$ cat src/rtl/csr_trap_if.sv
// Core-side bundle between decode/execute, the PC mux and the machine-mode CSR/trap unit.
// The master drives instruction context and interrupt lines; the slave returns CSR data and redirects.
interface csr_trap_if;
  logic [31:0] pc;
  logic [11:0] csr_addr;
  logic [31:0] csr_wdata;
  logic [1:0]  csr_op;
  logic [31:0] csr_rdata;
  logic        is_mret;
  logic        redirect_busy;
  logic        timer_irq;
  logic        ext_irq;
  logic [31:0] epc;
  logic        epc_taken;

  modport master (
    output pc, csr_addr, csr_wdata, csr_op, is_mret, redirect_busy, timer_irq, ext_irq,
    input  csr_rdata, epc, epc_taken
  );

  modport slave (
    input  pc, csr_addr, csr_wdata, csr_op, is_mret, redirect_busy, timer_irq, ext_irq,
    output csr_rdata, epc, epc_taken
  );
endinterface

$ cat src/rtl/csr_trap_unit.sv
// Machine-mode CSR file and trap sequencer: takes timer/external interrupts at instruction
// boundaries, executes MRET, and drives the PC mux redirect.
module csr_trap_unit #(
  parameter logic [31:0] MTVEC_RESET     = 32'h0000_0100,
  parameter int unsigned IRQ_SYNC_STAGES = 2
) (
  input  logic       clk,
  input  logic       rst_n,
  csr_trap_if.slave  bus
);

  localparam logic [11:0] ADDR_MSTATUS = 12'h300;
  localparam logic [11:0] ADDR_MIE     = 12'h304;
  localparam logic [11:0] ADDR_MTVEC   = 12'h305;
  localparam logic [11:0] ADDR_MEPC    = 12'h341;
  localparam logic [11:0] ADDR_MCAUSE  = 12'h342;
  localparam logic [11:0] ADDR_MIP     = 12'h344;

  localparam logic [31:0] CAUSE_EXT   = 32'h8000_000B;
  localparam logic [31:0] CAUSE_TIMER = 32'h8000_0007;

  typedef enum logic [1:0] {
    OP_NONE  = 2'b00,
    OP_WRITE = 2'b01,
    OP_SET   = 2'b10,
    OP_CLEAR = 2'b11
  } csr_op_e;

  // Only architecturally writable bits are stored; the rest are constant zero on read.
  logic                       mstatus_mie_q, mstatus_mie_d;
  logic                       mstatus_mpie_q, mstatus_mpie_d;
  logic                       mie_mtie_q, mie_mtie_d;
  logic                       mie_meie_q, mie_meie_d;
  logic [31:2]                mtvec_q, mtvec_d;
  logic [31:2]                mepc_q, mepc_d;
  logic [31:0]                mcause_q, mcause_d;
  logic [IRQ_SYNC_STAGES-1:0] sync_q, sync_d;

  csr_op_e     op;
  logic        csr_we;
  logic [31:0] rdata;
  logic [31:0] wval;
  logic        mip_mtip;
  logic        mip_meip;
  logic        meip_en;
  logic        irq_go;
  logic [31:0] pc_plus4;
  logic        unused_pc_bits;

  assign op       = csr_op_e'(bus.csr_op);
  assign csr_we   = (op != OP_NONE);
  assign mip_mtip = bus.timer_irq;
  assign mip_meip = sync_q[IRQ_SYNC_STAGES-1];
  assign meip_en  = mie_meie_q & mip_meip;
  assign irq_go   = mstatus_mie_q & (meip_en | (mie_mtie_q & mip_mtip))
                  & ~bus.redirect_busy & ~bus.is_mret;
  assign pc_plus4 = bus.pc + 32'd4;
  assign unused_pc_bits = ^pc_plus4[1:0];

  // NOTE: every combinational output gets a default first, so no path leaves it unassigned (no latch).
  always_comb begin
    rdata = '0;
    unique case (bus.csr_addr)
      ADDR_MSTATUS: rdata = {24'b0, mstatus_mpie_q, 3'b0, mstatus_mie_q, 3'b0};
      ADDR_MIE:     rdata = {20'b0, mie_meie_q, 3'b0, mie_mtie_q, 7'b0};
      ADDR_MTVEC:   rdata = {mtvec_q, 2'b00};
      ADDR_MEPC:    rdata = {mepc_q, 2'b00};
      ADDR_MCAUSE:  rdata = mcause_q;
      ADDR_MIP:     rdata = {20'b0, mip_meip, 3'b0, mip_mtip, 7'b0};
      default:      rdata = '0;
    endcase
  end

  // Read-modify-write operand: the pre-write value is exactly what csr_rdata returns.
  always_comb begin
    wval = rdata;
    unique case (op)
      OP_WRITE: wval = bus.csr_wdata;
      OP_SET:   wval = rdata | bus.csr_wdata;
      OP_CLEAR: wval = rdata & ~bus.csr_wdata;
      default:  wval = rdata;
    endcase
  end

  always_comb begin
    mstatus_mie_d  = mstatus_mie_q;
    mstatus_mpie_d = mstatus_mpie_q;
    mie_mtie_d     = mie_mtie_q;
    mie_meie_d     = mie_meie_q;
    mtvec_d        = mtvec_q;
    mepc_d         = mepc_q;
    mcause_d       = mcause_q;
    sync_d         = {sync_q[IRQ_SYNC_STAGES-2:0], bus.ext_irq};

    if (csr_we) begin
      unique case (bus.csr_addr)
        ADDR_MSTATUS: begin
          mstatus_mie_d  = wval[3];
          mstatus_mpie_d = wval[7];
        end
        ADDR_MIE: begin
          mie_mtie_d = wval[7];
          mie_meie_d = wval[11];
        end
        ADDR_MTVEC:  mtvec_d  = wval[31:2];
        ADDR_MEPC:   mepc_d   = wval[31:2];
        ADDR_MCAUSE: mcause_d = wval;
        default: ;
      endcase
    end

    // Trap and MRET sequencing is applied last so it overrides a same-cycle software write.
    if (irq_go) begin
      mepc_d         = pc_plus4[31:2];
      mcause_d       = meip_en ? CAUSE_EXT : CAUSE_TIMER;
      mstatus_mpie_d = mstatus_mie_q;
      mstatus_mie_d  = 1'b0;
    end else if (bus.is_mret) begin
      mstatus_mie_d  = mstatus_mpie_q;
      mstatus_mpie_d = 1'b1;
    end
  end

  // NOTE: state flops use non-blocking assignments so every flop samples pre-edge values.
  always_ff @(posedge clk or negedge rst_n) begin
    if (!rst_n) begin
      mstatus_mie_q  <= 1'b0;
      mstatus_mpie_q <= 1'b0;
      mie_mtie_q     <= 1'b0;
      mie_meie_q     <= 1'b0;
      mtvec_q        <= MTVEC_RESET[31:2];
      mepc_q         <= '0;
      mcause_q       <= '0;
      sync_q         <= '0;
    end else begin
      mstatus_mie_q  <= mstatus_mie_d;
      mstatus_mpie_q <= mstatus_mpie_d;
      mie_mtie_q     <= mie_mtie_d;
      mie_meie_q     <= mie_meie_d;
      mtvec_q        <= mtvec_d;
      mepc_q         <= mepc_d;
      mcause_q       <= mcause_d;
      sync_q         <= sync_d;
    end
  end

  // The redirect is gated by rst_n so a decoded MRET cannot steer the PC while reset is held.
  assign bus.csr_rdata = rdata;
  assign bus.epc       = irq_go ? {mtvec_q, 2'b00} : {mepc_q, 2'b00};
  assign bus.epc_taken = rst_n & (irq_go | bus.is_mret);

endmodule

$ cat src/flat_wrapper.sv
// flat-port wrapper written by rule: the top's interface ports become plain ports
module csr_trap_unit_flat 
#(
  parameter logic [31:0] MTVEC_RESET     = 32'h0000_0100,
  parameter int unsigned IRQ_SYNC_STAGES = 2
)
  (clk, rst_n, bus_pc, bus_csr_addr, bus_csr_wdata, bus_csr_op, bus_is_mret, bus_redirect_busy, bus_timer_irq, bus_ext_irq, bus_csr_rdata, bus_epc, bus_epc_taken);
  csr_trap_if bus_i ();
  input  logic clk;
  input  logic rst_n;
  input wire logic [$bits(bus_i.pc)-1:0] bus_pc;
  input wire logic [$bits(bus_i.csr_addr)-1:0] bus_csr_addr;
  input wire logic [$bits(bus_i.csr_wdata)-1:0] bus_csr_wdata;
  input wire logic [$bits(bus_i.csr_op)-1:0] bus_csr_op;
  input wire logic [$bits(bus_i.is_mret)-1:0] bus_is_mret;
  input wire logic [$bits(bus_i.redirect_busy)-1:0] bus_redirect_busy;
  input wire logic [$bits(bus_i.timer_irq)-1:0] bus_timer_irq;
  input wire logic [$bits(bus_i.ext_irq)-1:0] bus_ext_irq;
  output wire logic [$bits(bus_i.csr_rdata)-1:0] bus_csr_rdata;
  output wire logic [$bits(bus_i.epc)-1:0] bus_epc;
  output wire logic [$bits(bus_i.epc_taken)-1:0] bus_epc_taken;
  assign bus_i.pc = bus_pc;
  assign bus_i.csr_addr = bus_csr_addr;
  assign bus_i.csr_wdata = bus_csr_wdata;
  assign bus_i.csr_op = bus_csr_op;
  assign bus_i.is_mret = bus_is_mret;
  assign bus_i.redirect_busy = bus_redirect_busy;
  assign bus_i.timer_irq = bus_timer_irq;
  assign bus_i.ext_irq = bus_ext_irq;
  assign bus_csr_rdata = bus_i.csr_rdata;
  assign bus_epc = bus_i.epc;
  assign bus_epc_taken = bus_i.epc_taken;
  csr_trap_unit #(.MTVEC_RESET(MTVEC_RESET), .IRQ_SYNC_STAGES(IRQ_SYNC_STAGES)) u_core (.clk(clk), .rst_n(rst_n), .bus(bus_i));
endmodule
$ cat config.mk
export PLATFORM = ihp-sg13g2
export DESIGN_NAME = csr_trap_unit_flat
export DESIGN_NICKNAME = d
export VERILOG_FILES = /design/src/rtl/csr_trap_if.sv /design/src/rtl/csr_trap_unit.sv /design/src/flat_wrapper.sv
export SDC_FILE = /design/constraint.sdc
export NUM_CORES = 1
export LEC_CHECK = 0
export BUFFER_PORTS_ARGS = -buffer_cell sg13g2_buf_2
export CAP_MARGIN = 30
export CORE_MARGIN = 17
export CORE_UTILIZATION = 35
export DETAILED_ROUTE_END_ITERATION = 6
export GPL_TIMING_DRIVEN = 0
export HOLD_SLACK_MARGIN = 0.15
export PLACE_DENSITY = 0.67
export SKIP_LAST_GASP = 1
export SLEW_MARGIN = 20
export SYNTH_ARGS = -nofsm -noshare
export SYNTH_HDL_FRONTEND = slang
export SYNTH_SLANG_ARGS = --single-unit
$ cat constraint.sdc
create_clock -name clk -period 1.2 [get_ports clk]
set_clock_uncertainty 0.15 [all_clocks]
set_input_delay 0 -clock clk [delete_from_list [all_inputs] [get_ports clk]]
set_output_delay 0 -clock clk [all_outputs]
set_load 0.05 [all_outputs]
# After elaboration in Yosys (flattened, before gate mapping)
# Cells that the tools add are included.
# word_totals
mem_count	0
mem_bits_rw	0
ff_bits	98
latch_bits	0
rom_bits	0
word_cells	60
# classes
n_bitwise	13
eq_ne	9
div_mod_pow	0
add_sub_neg	1
shifts	0
order_cmp	0
mul	0
n_reduce_logical	11
n_mux	18
# op_table
operator	n
$pmux W32 S6	1
$mux W32	4
$pmux W32 S3	1
$mux W30	3
$eq A12 B10 Y1 const B	6
$add A32 B3 Y32 const B	1
$and A32 B32 Y32	1
$not A32 Y32	1
$or A32 B32 Y32	1
$reduce_and A2 Y1	5
$mux W1	8
$reduce_bool A2 Y1	4
$and A1 B1 Y1	6
$reduce_bool A3 Y1	2
$eq A2 B2 Y1 const B	2
$mux W4	1
$eq A2 B1 Y1 const B	1
$not A1 Y1	2
$or A1 B1 Y1	2

# Longest topological paths before layout
# logic_depth
depth_word	8
ltp_mapped	10
mapped_depth_nobuf	6

# Worst setup path after synthesis
# OpenSTA, ideal clock, no wires.
# synth_timing
path_type	input-to-reg
from	input port bus_csr_addr[0]
to	register u_core.mepc_q[30] (netlist name)
arrival_ns	1.301
slack_ns	-0.383
path_buffers	3
setup_time_ns	0.132
stages	9
path_cell_list	buf_4 > nor2b_1 > and3_1 > buf_4 > buf_8 > a22oi_1 > o21ai_1 > o21ai_1 > o21ai_1
# synth_between
elab_chain_len	7
elab_cells_between_ends	15
classes_between	6 x eq/ne; 5 x mux; 2 x bitwise; 2 x reduce/logical
# synth_lines
element	line	text
start: declaration	flat_wrapper.sv:12	input wire logic [$bits(bus_i.csr_addr)-1:0] bus_csr_addr;
$eq A12 B10 Y1	csr_trap_unit.sv:63	unique case (bus.csr_addr)
$pmux W32 S6 (*)	csr_trap_unit.sv:63	
named net bus_csr_rdata[30]	flat_wrapper.sv:19	output wire logic [$bits(bus_i.csr_rdata)-1:0] bus_csr_rdata;
$and A32 B32 Y32 / $or A32 B32 Y32 (equally long branches)	csr_trap_unit.sv:80, csr_trap_unit.sv:79	
$pmux W32 S3 (*)	csr_trap_unit.sv:77	unique case (op)
$mux W30 (*)	csr_trap_unit.sv:96	unique case (bus.csr_addr)
$mux W30 (*)	csr_trap_unit.sv:95	if (csr_we) begin
$mux W30 (*)	csr_trap_unit.sv:113	if (irq_go) begin
end signal: assignment	csr_trap_unit.sv:141	mepc_q <= mepc_d;
end: declaration	csr_trap_unit.sv:35	logic [31:2] mepc_q, mepc_d;
# Mark *: on every way through the listed nets, which the timed path passes. The rest lies on a longest branch. The select of a mux whose other input is x is not followed.
# A chain may end at the register's enable or synchronous reset.

# Worst setup path after layout
# layout_timing
from	input port bus_csr_op[0]
to	register u_core.mepc_q[26] (netlist name)
# layout_between
elab_chain_len	5
elab_cells_between_ends	10
classes_between	3 x eq/ne; 4 x mux; 3 x reduce/logical
# layout_lines
element	line	text
start: declaration	flat_wrapper.sv:14	input wire logic [$bits(bus_i.csr_op)-1:0] bus_csr_op;
$eq A2 B2 Y1 / $eq A2 B1 Y1 (equally long branches)	csr_trap_unit.sv:77	
$pmux W32 S3	csr_trap_unit.sv:77	
$mux W30	csr_trap_unit.sv:96	
$mux W30	csr_trap_unit.sv:95	
$mux W30	csr_trap_unit.sv:113	
# Parallel ways exist; a longest one is shown, timed or not. The select of a mux whose other input is x is not followed.

==> summary.md <==
| Metric | Value |
|---|---|
| Number of diodes | `0` |
| Nets | `1,639` |
| Worst-skew pair later-pin latency | `310 ps` |
| DRT Wirelength | `69,700 um` |
| Post-detail-place hpwl | `39,300 um` |
| Clk root buf | `buf_8` |
| Hold EP | `u_core.mstatus_mpie_q` |
| Share of layout cells above drive strength 1 | `32.5%` |
| Number of global-route vias before repair | `10,200` |
| Clock Sinks | `98` |
| Cell area after synthesis | `14,200 um2` |
| Fin worst setup slack | `-741 ps` |
| Initial Util | `35.9%` |
| Cells after Synth | `1,026` |
| WHS | `-226 ps` |
| Initial DRC Count | `1,656` |
| F_max | `515 MHz` |
| Synth Area per Inst | `13.8 um2` |
| Global-route usage over all layers | `13.3%` |
| Critical path data arrival time | `1970 ps` |
| Core area | `39,400 um2` |
| I/O pins | `149` |
| CP startpoint kind | `input pin` |
| Die Y | `235 um` |
| CTS tree | `done` |
| RD Place Congestion | `0.511` |
| Fillcell total | `1,697` |
| Synth unique cells | `37` |
| CTS Buf Count | `17` |
| Initial antenna violation count | `0` |
| Top-count cell post-synth | `o21ai_1` |
| Tot Pwr | `9.01 mW` |
| Reg2Reg Depth | `13` |
| Count of input and output buffers | `117` |
| Cell Rows | `52` |
| Hold Crit Class | `in -> reg` |
| Dominant synthesized flop cell | `dfrbpq_1` |
| Worst Tran Pin Value | `383 ps` |
| Max clock buf depth | `2` |
| Seq/Total Area, Yosys | `33.9%` |
| TritonRoute pass-1 iters | `5` |
| Hold Path Stages | `3` |
| Synth top area share | `33.9%` |
| Utilization after layout | `63.1%` |
| CTS H-tree lvls | `4` |
| PwrDens | `362 nW/um2` |
| Fin crit share | `162%` |
| ANT nets after route | `0` |
| R2r endpoint | `u_core.mcause_q[23]` |
| P&R area growth vs syn | `75.7%` |
| Kind of critical path | `in -> reg` |
| Crit path max fanout | `8` |
| Fin crit period | `1940 ps` |
| Flop-to-flop setup slack | `-630 ps` |
| Final Hold Viols | `3` |
| Dpl cell area | `16,300 um2` |
| Routed WL per cell | `44.5 um` |
| Die Width | `235 um` |
| N_taps | `0` |
| Max Slew Vio Count | `0` |
| Total vias in the final route | `12,200` |
| Slew Limit Headroom | `84.7%` |
| Largest net degree at the start of global routing | `17` |
| Global-route wire length before repair | `81,900 um` |
| R2r startpoint | `u_core.mstatus_mie_q` |
| Maximum VDD drop | `8.70 mV` |
| RSZ-0062 raised after global routing | `yes` |
| Via/cell ratio | `7.76` |
| Min-delay src | `bus_is_mret` |
| Endpoint class of the critical path | `flop` |
| GRT Residual Overflow | `0` |
| Die ar. | `55,300 um2` |
| Final Cell Area | `24,900 um2` |
| Max-cap check violation count | `0` |
| Max-fanout violation count | `1` |
| DRC Markers | `0` |
| TNS Setup | `-67,390 ps` |
| Failing checks | `negative hold slack, max-fanout violations, negative setup slack` |
| Status | `finished, violations left` |
| Post-synth top area cell | `dfrbpq_1` |
| Post-synth top cells | `o21ai_1, dfrbpq_1, a21oi_1` |
| Count of final setup violators | `159` |
| Clock transition at the registers of the reported paths | `30 ps` |
| Leakage | `1260 nW` |
| Critical Path RT | `1230 ps` |
| Ranking of synthesized cells by area | `dfrbpq_1, o21ai_1, a21oi_1` |
| Yosys warns | `1` |
| Yosys reg bits | `98` |
-- power by group --
group / internal [mW] / switching [mW]
logic: 0.681 / 0.745
clock network: 2.04 / 1.19
registers: 4.32 / 0.0429
-- routing by layer --
layer   wire length [um]  global-route usage [%]  share of wire, %
Metal2             27600                    31.9                40
Metal3             27000                    19.8                39
Metal4             14200                    3.14                20
Metal5               927                       0               1.3
-- timing repair --
item,CTS,global route
hold buffers,89,11
setup buffers,163,85
resized for setup,367,229
endpoints found under the setup margin,158,204
pin swaps,82,99
endpoints found under the hold margin,110,35
-- flip-flops by register name (all words and copies together) (netlist names) --
signal	count
u_core.mcause_q	32
u_core.mie_mtie_q	1
u_core.mepc_q	30
u_core.mstatus_mie_q	1
u_core.mie_meie_q	1
u_core.mtvec_q	30
u_core.mstatus_mpie_q	1
u_core.sync_q	2
-- how the worst max path moves through the flow --
stage | startpoint | end | slack, ps | cells past startpoint
5_1_grt | u_core.mstatus_mie_q | bus_epc[8] | -760 | 12
3_5_place_dp | u_core.mstatus_mie_q | bus_epc[2] | -1090 | 10
3_3_place_gp | rst_n | u_core.sync_q[0] | -540 | 1
4_1_cts | u_core.mstatus_mie_q | bus_epc[23] | -540 | 10
6_report | bus_csr_op[0] | u_core.mepc_q[26] | -740 | 12
2_1_floorplan | bus_csr_addr[0] | u_core.mcause_q[13] | -290 | 9
-- critical path, cell delays in order --
cell and delay [ps]:
buf_2 100, dlygate4sd3_1 520, inv_2 130, nor2_1 130, buf_4 130, buf_2 170, buf_1 150, buf_2 170
nand4_1 200, nand3_1 110, a21oi_1 60, a22oi_1 90
-- final cells by class --
cell class | count | area [um2] | area share (%)
clock buffers | 17 | 749 | 3.01
multi-input cells | 769 | 8420 | 33.8
clock inverters | 14 | 76.2 | 0.306
flip-flops and latches | 98 | 4810 | 19.3
plain buffers | 104 | 2050 | 8.22
tie cells | 2 | 14.5 | 0.0583
inverters | 44 | 243 | 0.977
repair buffers | 519 | 8530 | 34.3
-- cell usage in the layout (no fill, tap or decap), types with 25 or more instances in the layout --
master and n:
nand3_1 34, xnor2_1 40, nor2_1 40, a21oi_1 52
nand2_1 66, buf_8 115, dfrbpq_1 91, buf_1 189
a22oi_1 62, mux2_2 25, nand4_1 60, dlygate4sd3_1 89
and2_1 33, buf_2 111, inv_1 56, o21ai_1 125
buf_16 91, buf_4 44, a21oi_2 43
-- through the flow --
step	worst slack, ps	instances
2_1_floorplan	-294	1027
4_1_cts	-539	1500
3_3_place_gp	-538	1144
6_report	-741	1567
3_5_place_dp	-1090	1233
5_1_grt	-759	1567
-- kinds of logic after synthesis --
| kind of cell | share of synthesized area (%) |
|---|---|
| multiplexers | 4.10 |
| other | 0.0512 |
| flip-flops | 33.9 |
| buffers and inverters | 10.2 |
| AND/OR/NAND/NOR | 24.0 |
| AO/OA/AOI/OAI | 22.0 |
| XOR/XNOR | 5.74 |
Power figures use the tool's default switching activity.
